This run uses the ASAP7 PDK with modified .lib files. The gates' delay, capacitance and power values were changed, so the results differ from those of the original ASAP7. The other PDK files (.lef, .gds, wire RC) are unchanged.

==> src/rtl/uart_rx_buffer_if.sv <==
`default_nettype none
// +----------------------------------------------------------------------+
// | uart_rx_buffer_if : receiver-side and datapath-side signals of the   |
// | UART receive buffer. Revision 1.0                                    |
// +----------------------------------------------------------------------+
interface uart_rx_buffer_if #(
  parameter int DEPTH = 8,
  parameter int AW    = $clog2(DEPTH)
);
  logic [7:0]  rx_data;
  logic        rx_valid;
  logic        rx_ready;
  logic        DataOutReady;
  logic        Stall;
  logic [7:0]  DataOut;
  logic        DataOutValid;
  logic [AW:0] count;
  logic        overrun;
  logic [7:0]  drop_count;
  logic        clr_status;

  // Driving side: UART receiver plus CPU datapath.
  modport master (
    output rx_data, rx_valid, DataOutReady, Stall, clr_status,
    input  rx_ready, DataOut, DataOutValid, count, overrun, drop_count
  );

  modport slave (
    input  rx_data, rx_valid, DataOutReady, Stall, clr_status,
    output rx_ready, DataOut, DataOutValid, count, overrun, drop_count
  );
endinterface
`default_nettype wire

==> src/rtl/uart_rx_buffer.sv <==
`default_nettype none
// +----------------------------------------------------------------------+
// | uart_rx_buffer : first-word-fall-through receive byte FIFO with      |
// | sticky overrun flag and saturating drop counter. Revision 1.0        |
// +----------------------------------------------------------------------+
module uart_rx_buffer #(
  parameter int DEPTH = 8,
  parameter int AW    = $clog2(DEPTH)
) (
  input  logic            CLK,
  input  logic            reset,
  uart_rx_buffer_if.slave bus
);

  localparam logic [AW:0] CNT_FULL = (AW+1)'(DEPTH);

  logic [7:0]    mem_q [DEPTH];
  logic [AW-1:0] wp_q, wp_d;
  logic [AW-1:0] rp_q, rp_d;
  logic [AW:0]   count_q, count_d;
  logic          overrun_q, overrun_d;
  logic [7:0]    drop_q, drop_d;

  logic full, empty, push, pop, drop;

  assign full  = (count_q == CNT_FULL);
  assign empty = (count_q == '0);
  // Space freed by a same-cycle pop is deliberately not offered to a push.
  assign push  = bus.rx_valid & ~full & reset;
  assign pop   = bus.DataOutReady & ~empty & ~bus.Stall;
  assign drop  = bus.rx_valid & full;

  always_comb begin
    wp_d      = wp_q;
    rp_d      = rp_q;
    count_d   = count_q;
    overrun_d = overrun_q;
    drop_d    = drop_q;

    if (push) wp_d = wp_q + AW'(1);
    if (pop)  rp_d = rp_q + AW'(1);

    if (push && !pop)      count_d = count_q + (AW+1)'(1);
    else if (pop && !push) count_d = count_q - (AW+1)'(1);

    if (bus.clr_status) begin
      overrun_d = 1'b0;
      drop_d    = 8'h00;
    end else if (drop) begin
      overrun_d = 1'b1;
      if (drop_q != 8'hFF) drop_d = drop_q + 8'h01;
    end
  end

  always_ff @(posedge CLK) begin
    if (!reset) begin
      wp_q      <= '0;
      rp_q      <= '0;
      count_q   <= '0;
      overrun_q <= 1'b0;
      drop_q    <= 8'h00;
    end else begin
      wp_q      <= wp_d;
      rp_q      <= rp_d;
      count_q   <= count_d;
      overrun_q <= overrun_d;
      drop_q    <= drop_d;
    end
  end

  always_ff @(posedge CLK) begin
    if (push) mem_q[wp_q] <= bus.rx_data;
  end

  assign bus.rx_ready     = ~full & reset;
  assign bus.DataOutValid = ~empty;
  assign bus.DataOut      = empty ? 8'h00 : mem_q[rp_q];
  assign bus.count        = count_q;
  assign bus.overrun      = overrun_q;
  assign bus.drop_count   = drop_q;

endmodule
`default_nettype wire

==> src/flat_wrapper.sv <==
// flat-port wrapper written by rule: the top's interface ports become plain ports
module uart_rx_buffer_flat 
#(
  parameter int DEPTH = 8,
  parameter int AW    = $clog2(DEPTH)
)
  (CLK, reset, bus_rx_data, bus_rx_valid, bus_DataOutReady, bus_Stall, bus_clr_status, bus_rx_ready, bus_DataOut, bus_DataOutValid, bus_count, bus_overrun, bus_drop_count);
  uart_rx_buffer_if #(.DEPTH(DEPTH), .AW(AW)) bus_i ();
  input  logic CLK;
  input  logic reset;
  input wire logic [$bits(bus_i.rx_data)-1:0] bus_rx_data;
  input wire logic [$bits(bus_i.rx_valid)-1:0] bus_rx_valid;
  input wire logic [$bits(bus_i.DataOutReady)-1:0] bus_DataOutReady;
  input wire logic [$bits(bus_i.Stall)-1:0] bus_Stall;
  input wire logic [$bits(bus_i.clr_status)-1:0] bus_clr_status;
  output wire logic [$bits(bus_i.rx_ready)-1:0] bus_rx_ready;
  output wire logic [$bits(bus_i.DataOut)-1:0] bus_DataOut;
  output wire logic [$bits(bus_i.DataOutValid)-1:0] bus_DataOutValid;
  output wire logic [$bits(bus_i.count)-1:0] bus_count;
  output wire logic [$bits(bus_i.overrun)-1:0] bus_overrun;
  output wire logic [$bits(bus_i.drop_count)-1:0] bus_drop_count;
  assign bus_i.rx_data = bus_rx_data;
  assign bus_i.rx_valid = bus_rx_valid;
  assign bus_i.DataOutReady = bus_DataOutReady;
  assign bus_i.Stall = bus_Stall;
  assign bus_i.clr_status = bus_clr_status;
  assign bus_rx_ready = bus_i.rx_ready;
  assign bus_DataOut = bus_i.DataOut;
  assign bus_DataOutValid = bus_i.DataOutValid;
  assign bus_count = bus_i.count;
  assign bus_overrun = bus_i.overrun;
  assign bus_drop_count = bus_i.drop_count;
  uart_rx_buffer #(.DEPTH(DEPTH), .AW(AW)) u_core (.CLK(CLK), .reset(reset), .bus(bus_i));
endmodule
==> config.mk <==
export PLATFORM = asap7
export DESIGN_NAME = uart_rx_buffer_flat
export DESIGN_NICKNAME = d
export VERILOG_FILES = /design/src/rtl/uart_rx_buffer_if.sv /design/src/rtl/uart_rx_buffer.sv /design/src/flat_wrapper.sv
export SDC_FILE = /design/constraint.sdc
export NUM_CORES = 1
export LEC_CHECK = 0
export BUFFER_PORTS_ARGS = -buffer_cell BUFx2_ASAP7_75t_R
export CAP_MARGIN = 10
export CELL_PAD_IN_SITES_DETAIL_PLACEMENT = 1
export CELL_PAD_IN_SITES_GLOBAL_PLACEMENT = 1
export CORE_UTILIZATION = 49
export CORNER = TC
export DETAILED_ROUTE_END_ITERATION = 8
export PLACE_DENSITY_LB_ADDON = 0.1
export SYNTH_ARGS = -nofsm -noshare
export SYNTH_HDL_FRONTEND = slang
export SYNTH_SLANG_ARGS = --single-unit
export TC_NLDM_LIB_FILES = /design/modified/asap7sc7p5t_AO_RVT_TT_nldm_211120.lib /design/modified/asap7sc7p5t_INVBUF_RVT_TT_nldm_220122.lib /design/modified/asap7sc7p5t_OA_RVT_TT_nldm_211120.lib /design/modified/asap7sc7p5t_SIMPLE_RVT_TT_nldm_211120.lib /design/modified/asap7sc7p5t_SEQ_RVT_TT_nldm_220123.lib
==> constraint.sdc <==
# times in ps, capacitances in fF
create_clock -name CLK -period 1160 [get_ports CLK]
set_input_delay 116 -clock CLK [delete_from_list [all_inputs] [get_ports CLK]]
set_output_delay 116 -clock CLK [all_outputs]
set_load 5 [all_outputs]
==> asap7_excerpts/config.mk <==
# Excerpt of asap7/config.mk
# The design's config.mk overrides what is set with ?=.
export DONT_USE_CELLS          = *x1p*_ASAP7* *xp*_ASAP7*
export DONT_USE_CELLS          += SDF* ICG*
export IO_PLACER_H             ?= M4
export IO_PLACER_V             ?= M5
export PLACE_DENSITY ?= 0.60
export MIN_ROUTING_LAYER       ?= M2
export MIN_CLK_ROUTING_LAYER   ?= M4
export MAX_ROUTING_LAYER       ?= M7
==> asap7_excerpts/tech.lef <==
# Excerpt of asap7/lef/asap7_tech_1x_201209.lef
LAYER M2
  TYPE ROUTING ;
  DIRECTION HORIZONTAL ;
  WIDTH 0.018 ;
  PITCH 0.045 0.036 ;
END M2
LAYER M3
  TYPE ROUTING ;
  DIRECTION VERTICAL ;
  PITCH 0.036 ;
  WIDTH 0.018 ;
END M3
LAYER M4
  TYPE ROUTING ;
  DIRECTION HORIZONTAL ;
  PITCH 0.048 ;
  WIDTH 0.024 ;
END M4
LAYER M5
  TYPE ROUTING ;
  DIRECTION VERTICAL ;
  PITCH 0.048 ;
  WIDTH 0.024 ;
END M5
LAYER M6
  TYPE ROUTING ;
  DIRECTION HORIZONTAL ;
  PITCH 0.064 ;
  WIDTH 0.032 ;
END M6
LAYER M7
  TYPE ROUTING ;
  DIRECTION VERTICAL ;
  PITCH 0.064 ;
  WIDTH 0.032 ;
  TYPE ROUTING ;
  DIRECTION VERTICAL ;
END M7
# Excerpt of asap7/lef/asap7sc7p5t_28_R_1x_220121a.lef
SITE asap7sc7p5t
  CLASS CORE ;
  SIZE 0.054 BY 0.270 ;
END asap7sc7p5t
==> asap7_excerpts/setRC.tcl <==
# Excerpt of asap7/setRC.tcl
# kohm/um and fF/um, for estimates until the routed wires are extracted.
set_layer_rc -layer M2 -resistance 4.62311E-02 -capacitance 1.84542E-01
set_layer_rc -layer M3 -resistance 3.63251E-02 -capacitance 1.53955E-01
set_layer_rc -layer M4 -resistance 2.03083E-02 -capacitance 1.89434E-01
set_layer_rc -layer M5 -resistance 1.93005E-02 -capacitance 1.71593E-01
set_layer_rc -layer M6 -resistance 1.18619E-02 -capacitance 1.76146E-01
set_layer_rc -layer M7 -resistance 1.25311E-02 -capacitance 1.47030E-01
set_wire_rc -signal -resistance 3.23151E-02 -capacitance 1.73323E-01
set_wire_rc -clock -resistance 5.13971E-02 -capacitance 1.44549E-01
==> asap7_excerpts/modified/cells.lib <==
/* modified .lib (not the original values) */
/* Excerpt of the modified library that the flow read. It holds, for a selection of cell families,
   the type with the most instances after synthesis. It also covers part of the worst setup path
   after layout. Delay tables are given for some arcs of that path, cut to the rows and columns near
   its slews and loads. Where several tables fit an arc's edges, the slowest sets its delay; tables
   that set no delay on this path are left out. The other tables are samples, cut to their first
   index points. Units and nominal conditions, the same in each file, are given once. Other cells,
   attributes and tables are omitted. */
/* /design/modified/asap7sc7p5t_AO_RVT_TT_nldm_211120.lib (modified) */
library (asap7sc7p5t_AO_RVT_TT_nldm_211120) {
  delay_model : table_lookup;
  capacitive_load_unit (1,ff);
  leakage_power_unit : "1pW";
  time_unit : "1ps";
  voltage_unit : "1V";
  input_threshold_pct_fall : 50;
  input_threshold_pct_rise : 50;
  nom_voltage : 0.7;
  output_threshold_pct_fall : 50;
  output_threshold_pct_rise : 50;
  slew_lower_threshold_pct_fall : 10;
  slew_lower_threshold_pct_rise : 10;
  slew_upper_threshold_pct_fall : 90;
  slew_upper_threshold_pct_rise : 90;
  lu_table_template (delay_template_7x7_x1) {
    variable_1 : input_net_transition;
    variable_2 : total_output_net_capacitance;
  }
  power_lut_template (power_template_7x7_x1) {
    variable_1 : input_transition_time;
    variable_2 : total_output_net_capacitance;
  }
  cell (AO21x1_ASAP7_75t_R) {
    area : 0.08748;
    leakage_power () {
      value : 61.8798;
    }
    pin (Y) {
      direction : output;
      function : "(A1 * A2) + (B)";
      timing () {
        related_pin : "A1";
        timing_sense : positive_unate;
        timing_type : combinational;
        cell_rise (delay_template_7x7_x1) {
          index_1 ("5, 10");
          index_2 ("0.72, 1.44");
          values ( \
            "24.4013, 29.1907", \
            "26.0227, 30.8097" \
          );
        }
      }
      internal_power () {
        related_pin : "B";
        when : "(!A1 * !A2)";
        rise_power (power_template_7x7_x1) {
          index_1 ("5, 10");
          index_2 ("0.72, 1.44");
          values ( \
            "0.169801, 0.176612", \
            "0.162812, 0.169238" \
          );
        }
      }
    }
    pin (A1) {
      direction : input;
      capacitance : 0.45038;
    }
    pin (A2) {
      direction : input;
      capacitance : 0.461716;
    }
    pin (B) {
      direction : input;
      capacitance : 0.462297;
    }
  }
}
/* /design/modified/asap7sc7p5t_INVBUF_RVT_TT_nldm_220122.lib (modified) */
library (asap7sc7p5t_INVBUF_RVT_TT_nldm_211120) {
  lu_table_template (delay_template_7x7_x1) {
    variable_1 : input_net_transition;
    variable_2 : total_output_net_capacitance;
  }
  cell (BUFx2_ASAP7_75t_R) {
    area : 0.0729;
    leakage_power () {
      value : 111.869;
    }
    pin (Y) {
      direction : output;
      function : "A";
      timing () {
        related_pin : "A";
        timing_sense : positive_unate;
        timing_type : combinational;
        cell_fall (delay_template_7x7_x1) {
          index_1 ("10, 20");
          index_2 ("1.44, 2.88, 5.76");
          values ( \
            "19.9528, 22.9925, 28.2032", \
            "23.596, 26.5509, 31.6953" \
          );
        }
      }
    }
    pin (A) {
      direction : input;
      capacitance : 0.464823;
    }
  }
  cell (INVx1_ASAP7_75t_R) {
    area : 0.04374;
    leakage_power () {
      value : 38.8807;
    }
    pin (Y) {
      direction : output;
      function : "!A";
      timing () {
        related_pin : "A";
        timing_sense : negative_unate;
        timing_type : combinational;
        cell_fall (delay_template_7x7_x1) {
          index_1 ("80, 160");
          index_2 ("2.88, 5.76, 11.52");
          values ( \
            "38.1761, 54.2139, 78.2416", \
            "51.0203, 73.2875, 105.949" \
          );
        }
      }
    }
    pin (A) {
      direction : input;
      capacitance : 0.51454;
    }
  }
}
/* /design/modified/asap7sc7p5t_OA_RVT_TT_nldm_211120.lib (modified) */
library (asap7sc7p5t_OA_RVT_TT_nldm_211120) {
  lu_table_template (delay_template_7x7_x1) {
    variable_1 : input_net_transition;
    variable_2 : total_output_net_capacitance;
  }
  cell (OA211x2_ASAP7_75t_R) {
    area : 0.11664;
    leakage_power () {
      value : 63.3784;
    }
    pin (Y) {
      direction : output;
      function : "(A1 * B * C) + (A2 * B * C)";
      timing () {
        related_pin : "B";
        timing_sense : positive_unate;
        timing_type : combinational;
        when : "(A1 * A2 * C)";
        cell_fall (delay_template_7x7_x1) {
          index_1 ("40, 80, 160");
          index_2 ("1.44, 2.88");
          values ( \
            "64.4325, 69.792", \
            "83.2378, 88.7459", \
            "111.884, 118.133" \
          );
        }
      }
    }
    pin (A1) {
      direction : input;
      capacitance : 0.575949;
    }
    pin (A2) {
      direction : input;
      capacitance : 0.609951;
    }
    pin (B) {
      direction : input;
      capacitance : 0.464698;
    }
    pin (C) {
      direction : input;
      capacitance : 0.477256;
    }
  }
}
/* /design/modified/asap7sc7p5t_SIMPLE_RVT_TT_nldm_211120.lib (modified) */
library (asap7sc7p5t_SIMPLE_RVT_TT_nldm_211120) {
  lu_table_template (delay_template_7x7_x1) {
    variable_1 : input_net_transition;
    variable_2 : total_output_net_capacitance;
  }
  power_lut_template (power_template_7x7_x1) {
    variable_1 : input_transition_time;
    variable_2 : total_output_net_capacitance;
  }
  cell (AND3x1_ASAP7_75t_R) {
    area : 0.08748;
    leakage_power () {
      value : 45.342;
    }
    pin (Y) {
      direction : output;
      function : "(A * B * C)";
      timing () {
        related_pin : "C";
        timing_sense : positive_unate;
        timing_type : combinational;
        cell_fall (delay_template_7x7_x1) {
          index_1 ("10, 20");
          index_2 ("0.72, 1.44, 2.88");
          values ( \
            "20.1306, 23.3065, 29.1211", \
            "24.1807, 27.3473, 33.1756" \
          );
        }
      }
    }
    pin (A) {
      direction : input;
      capacitance : 0.53078;
    }
    pin (B) {
      direction : input;
      capacitance : 0.497714;
    }
    pin (C) {
      direction : input;
      capacitance : 0.497061;
    }
  }
  cell (FAx1_ASAP7_75t_R) {
    area : 0.20412;
    leakage_power () {
      value : 167.629;
    }
    pin (CON) {
      direction : output;
      function : "(!A * !B) + (!A * !CI) + (!B * !CI)";
      timing () {
        related_pin : "A";
        timing_sense : negative_unate;
        timing_type : combinational;
        cell_rise (delay_template_7x7_x1) {
          index_1 ("5, 10");
          index_2 ("0.72, 1.44");
          values ( \
            "22.9266, 29.652", \
            "24.8363, 31.6259" \
          );
        }
      }
    }
    pin (SN) {
      direction : output;
      function : "(A * B * !CI) + (A * !B * CI) + (!A * B * CI) + (!A * !B * !CI)";
    }
    pin (A) {
      direction : input;
      capacitance : 1.8635;
    }
    pin (B) {
      direction : input;
      capacitance : 2.03664;
    }
    pin (CI) {
      direction : input;
      capacitance : 1.52435;
    }
  }
  cell (NAND2x1_ASAP7_75t_R) {
    area : 0.08748;
    leakage_power () {
      value : 65.6896;
    }
    pin (Y) {
      direction : output;
      function : "(!A) + (!B)";
      timing () {
        related_pin : "A";
        timing_sense : negative_unate;
        timing_type : combinational;
        cell_rise (delay_template_7x7_x1) {
          index_1 ("5, 10, 20");
          index_2 ("0.72, 1.44, 2.88");
          values ( \
            "13.8015, 17.7439, 25.4333", \
            "16.083, 20.1548, 27.8185", \
            "20.9484, 24.9435, 32.7022" \
          );
        }
      }
    }
    pin (A) {
      direction : input;
      capacitance : 0.92087;
    }
    pin (B) {
      direction : input;
      capacitance : 0.921008;
    }
  }
  cell (NOR2x1_ASAP7_75t_R) {
    area : 0.08748;
    leakage_power () {
      value : 46.7758;
    }
    pin (Y) {
      direction : output;
      function : "(!A * !B)";
      timing () {
        related_pin : "A";
        timing_sense : negative_unate;
        timing_type : combinational;
        cell_rise (delay_template_7x7_x1) {
          index_1 ("5, 10, 20");
          index_2 ("0.72, 1.44");
          values ( \
            "11.3003, 14.7164", \
            "13.1311, 16.5741", \
            "16.0377, 19.869" \
          );
        }
      }
      internal_power () {
        related_pin : "B";
        rise_power (power_template_7x7_x1) {
          index_1 ("5, 10");
          index_2 ("0.72, 1.44, 2.88");
          values ( \
            "0.323875, 0.330222, 0.334783", \
            "0.313607, 0.323374, 0.326083" \
          );
        }
      }
    }
    pin (A) {
      direction : input;
      capacitance : 0.941278;
    }
    pin (B) {
      direction : input;
      capacitance : 0.956149;
    }
  }
  cell (OR3x1_ASAP7_75t_R) {
    area : 0.08748;
    leakage_power () {
      value : 45.4418;
    }
    pin (Y) {
      direction : output;
      function : "(A) + (B) + (C)";
      timing () {
        related_pin : "C";
        timing_sense : positive_unate;
        timing_type : combinational;
        cell_fall (delay_template_7x7_x1) {
          index_1 ("20, 40");
          index_2 ("0.72, 1.44, 2.88");
          values ( \
            "47.367, 52.8265, 61.8334", \
            "52.9726, 58.486, 67.5552" \
          );
        }
      }
    }
    pin (A) {
      direction : input;
      capacitance : 0.656575;
    }
    pin (B) {
      direction : input;
      capacitance : 0.613899;
    }
    pin (C) {
      direction : input;
      capacitance : 0.614216;
    }
  }
  cell (XNOR2x2_ASAP7_75t_R) {
    area : 0.16038;
    leakage_power () {
      value : 172.672;
    }
    pin (Y) {
      direction : output;
      function : "(A * B) + (!A * !B)";
      timing () {
        related_pin : "A";
        timing_sense : positive_unate;
        timing_type : combinational;
        when : "B";
        cell_rise (delay_template_7x7_x1) {
          index_1 ("5, 10");
          index_2 ("1.44, 2.88");
          values ( \
            "35.7506, 41.784", \
            "37.6355, 43.6682" \
          );
        }
      }
    }
    pin (A) {
      direction : input;
      capacitance : 1.13801;
    }
    pin (B) {
      direction : input;
      capacitance : 1.10021;
    }
  }
}
/* /design/modified/asap7sc7p5t_SEQ_RVT_TT_nldm_220123.lib (modified) */
library (asap7sc7p5t_SEQ_RVT_TT_nldm_220123) {
  lu_table_template (delay_template_7x7) {
    variable_1 : input_net_transition;
    variable_2 : total_output_net_capacitance;
  }
  power_lut_template (passive_power_template_7x1) {
    variable_1 : input_transition_time;
  }
  cell (DFFHQNx1_ASAP7_75t_R) {
    area : 0.2916;
    leakage_power () {
      value : 101.084;
    }
    pin (QN) {
      direction : output;
      function : "IQN";
      timing () {
        related_pin : "CLK";
        timing_sense : non_unate;
        timing_type : rising_edge;
        cell_rise (delay_template_7x7) {
          index_1 ("10, 20, 40, 80");
          index_2 ("5.76, 11.52, 23.04");
          values ( \
            "97.901, 128.863, 188.661", \
            "102.171, 133.133, 192.937", \
            "109.251, 140.23, 200.013", \
            "118.994, 149.966, 209.753" \
          );
        }
      }
    }
    pin (CLK) {
      direction : input;
      capacitance : 0.579178;
      internal_power () {
        when : "(!D * !QN)";
        fall_power (passive_power_template_7x1) {
          index_1 ("5, 10, 20");
          values ( \
            "0.872232, 0.867016, 0.858049" \
          );
        }
      }
    }
    pin (D) {
      direction : input;
      capacitance : 0.681763;
    }
    ff (IQN,IQNN) {
      clocked_on : "CLK";
      next_state : "!D";
    }
  }
}
(results with the modified .lib)
======== The excerpt's cells in the synthesized netlist ========
instances and area
  cell type         number  total area (um2)
  DFFHQNx1          86      25.078
  NOR2x1            62      5.424
  INVx1             58      2.537
  AO21x1            57      4.986
  NAND2x1           45      3.937
  OA211x2           36      4.199
  BUFx2             27      1.968
  AND3x1            22      1.925
  OR3x1             21      1.837
  XNOR2x2           5       0.802
  FAx1              1       0.204
  other types (17)  48      5.438
  total             468     58.335

======== Slew, load and delay along the final worst setup path ========
Extracted parasitics: loads include the wires, and delays are computed at the effective capacitance, not at the whole load.
start of the path
  kind .................................... reg-to-output
  launch clock arrival .................... 62.6 ps
arcs
  cell type  arc      edges       input wire delay (ps)  input transition (ps)  fanout  load capacitance (fF)  cell delay (ps)  arrival at the output (ps)
  DFFHQNx1   CLK->QN  rise->rise  0.0                    27.2                   17      11.18                  132.7            195.3
  INVx1      A->Y     rise->fall  1.8                    145.7                  16      10.61                  94.0             291.2
  OA211x2    B->Y     fall->fall  4.0                    127.8                  1       0.75                   97.5             392.6
  OR3x1      C->Y     fall->fall  0.1                    22.3                   1       0.61                   47.1             439.8
  AND3x1     C->Y     fall->fall  0.0                    19.7                   1       0.82                   24.5             464.4
  BUFx2      A->Y     fall->fall  0.1                    12.7                   1       5.14                   27.8             492.3
at the end point
  arrival ................................. 492.7 ps
  data required time ...................... 1044.0 ps
  path slack .............................. 551.3 ps

(results with the modified .lib)
==> impl_metrics.json <==
{
  "critical_path_class": "reg2out",
  "ys_ff_latch": 86,
  "period_share_pct": 52.47,
  "wl_per_cell_um": 1.872,
  "reg2reg_to": "u_core.bus.count[2]",
  "multi_input_area_um2": 28.46,
  "vdd_drop_max_v": 0.002076,
  "leakagePower_uw": 0.02895,
  "power_density_mw_per_mm2": 5183,
  "drc": 0,
  "hp-start": "u_core.bus.overrun",
  "cp_top_family": "flip-flops",
  "r2r_cells": 9,
  "num-nets-final": 502,
  "hold_end": "u_core.bus.overrun",
  "clock_latency_ps": 64,
  "cts_buffers": 9,
  "synth_area_leaders": "DFFHQNx1 43%, NOR2x1 9.3%, AO21x1 8.5%",
  "core_um2": 117.2,
  "holdBufCountCts": 0,
  "setup_viol": 0,
  "dp_hpwl_um": 737.2,
  "hold_viol_final": 0,
  "area_growth_pct": 7.997,
  "r2r_setup_slack_ps": 649,
  "critical-path-max-stage-delay_ps": 133,
  "track_usage_pct": 8.219,
  "fmax_ghz": 1.643,
  "hold_path.class": "reg2reg",
  "num-fill-cells": 848,
  "num_antenna_cells": 0,
  "worst_path_max_delay_cell": "DFFHQNx1",
  "worstMarginPinSlew_ps": 212.9,
  "synth_nets": 483,
  "worstPathRequired_ps": 1044,
  "setup_tns_ps": 0,
  "start_util_pct": 49.76,
  "grt_setup_unrepaired": "false",
  "grt_pass1_vias": 3691,
  "clkSinkCount": 86,
  "path_cells": "INVx1 > OA211x2 > OR3x1 > AND3x1 > BUFx2",
  "dp_cells": 556,
  "worst_hold_path.num_cells": 1,
  "vias": 3759,
  "regArea_um2": 25.09,
  "grt_max_degree": 65,
  "globalplace.congestion": 0.5285,
  "cts_resized": 0,
  "via_per_inst": 6.572,
  "synth_top_cell_by_area": "DFFHQNx1",
  "die_w_um": 12.91,
  "slew_headroom_pct": 33.48,
  "num_io_pins": 37,
  "htree_levels": 3,
  "postRouteAntennaNets": 0,
  "first_iter_violations": 64,
  "syn_area_um2": 58.34,
  "cp_num_buf_inv": 2,
  "netlist_instances": 468,
  "num_rows": 40,
  "die_y_um": 12.91,
  "worst-path-max-fanout": 17,
  "slew_violations": 0,
  "cts.reportedPaths.clkPinSlew_ps": 27,
  "overflow": 0,
  "r2r-start": "u_core.bus.count[3]",
  "startpoint_type": "flip-flop",
  "cap_violations": 0,
  "port_buffers": 36,
  "first_pass_iters": 3,
  "routed_wl_mm": 1.071,
  "final_cells": 572,
  "finalClockSkew_ps": 4.104,
  "grt_pass1_wl_mm": 1.745,
  "cts-root-buf": "BUFx4",
  "ys_warn_count": 1,
  "cp.arrival_ps": 493,
  "run_status": "complete, no violations",
  "postCtsSetupRepairBufs": 0,
  "die_area_um2": 166.7,
  "synth_top_area_share_pct": 42.99,
  "synthDistinctLibCells": 28,
  "cts_tree": "done",
  "syn-mean-instance-area_um2": 0.1246,
  "yosysSeqAreaShare_pct": 42.99,
  "critPathCaptureType": "output port",
  "drive_gt1_share_pct": 25.20,
  "finalCriticalPeriod_ps": 608.7,
  "cts_max_path_buffers": 2
}
==> placed cells by master, fill, tap and decap left out, types with 2 or more instances in the layout <==
master	count
AND2x2	10
AND3x1	22
AO21x1	57
AOI21x1	2
BUFx10	2
BUFx2	36
BUFx4	9
BUFx5	2
DFFHQNx1	85
INVx1	58
INVx5	3
NAND2x1	45
NOR2x1	62
OA211x2	36
OA21x2	13
OAI21x1	4
OR3x1	21
OR4x1	5
XNOR2x2	5
XOR2x2	2
==> synth_stat cells <==
cell / count
OR3x2: 1
BUFx2: 27
NAND3x1: 1
OAI21x1: 4
BUFx6f: 2
AOI21x1: 2
AND2x4: 1
OR4x1: 5
AND3x1: 22
FAx1: 1
OR5x1: 1
AND5x1: 1
XNOR2x1: 1
OR2x2: 1
OA21x2: 13
NAND3x2: 1
AND2x2: 10
AO32x1: 1
OR3x1: 21
XNOR2x2: 5
INVx1: 58
OA211x2: 36
DFFHQNx1: 86
NOR2x1: 62
NAND2x1: 45
AND4x1: 1
AO21x1: 57
XOR2x2: 2
==> sequential cells by signal (all words and copies together), names as in the netlist, named ones only <==
name                   flops
u_core.bus.count           4
u_core.bus.drop_count      8
u_core.bus.overrun         1
u_core.mem_q              64
u_core.rp_q                3
u_core.wp_q                3
==> area by class of cell <==
type,instances,area share [%]
Clock buffer,13,2.476
Inverter,58,4.027
Tap cell,80,3.703
Timing Repair Buffer,37,4.305
Sequential cell,86,39.83
Multi-Input combinational cell,295,45.17
Clock inverter,3,0.4860
==> power breakdown <==
part / total [uW] / internal [uW] / switching, uW
Sequential: 168 / 159 / 8.95
Combinational: 83.1 / 51.5 / 31.6
Clock: 75.3 / 41.7 / 33.6
==> kinds of logic after synthesis <==
logic type                 after synthesis  synth area share, %
AOI/OAI and AO/OA                      113                19.42
xor gates and xnor gates                 8                2.224
DFF                                     86                42.99
buffers and inverters                   87                8.223
and+or+nand+nor                        173                26.79
adders and majority gates                1               0.3499
==> per-layer routing <==
layer  vias up  global-route usage, %  routed length, um
M5           0                  2.609                 23
M4          24                  2.020                 48
M6           0                      0                  0
M3          87                  17.19                535
M7           -                      0                  0
M2        2080                  18.17                463
M1        1568                      -                  -
==> worst max path at each step <==
stage                                      to  cells after the start                 from
after CTS                      bus_DataOut[0]                      5            flip-flop
after detailed placement       bus_DataOut[0]                      5            flip-flop
after global routing           bus_DataOut[3]                      5            flip-flop
after floorplan           u_core.bus.count[2]                      9  u_core.bus.count[2]
after global placement         bus_DataOut[0]                      5            flip-flop
final                          bus_DataOut[3]                      5            flip-flop
==> stage by stage <==
step                      total power [uW]  setup WS [ps]  hold WS [ps]  util, %  cell area [um2]
after CTS                            328.0          549.8         75.00    53.74            63.00
final                                326.5          551.3         75.13    53.74            63.00
after detailed placement             257.4          625.8         74.24    52.15            61.13
after global placement               257.0          635.0         72.19    52.15            61.13
after floorplan                      245.7          693.0         69.94        -            58.33
after global routing                 334.0          530.7         78.73    53.74            63.00
Power figures use the tool's default switching activity.
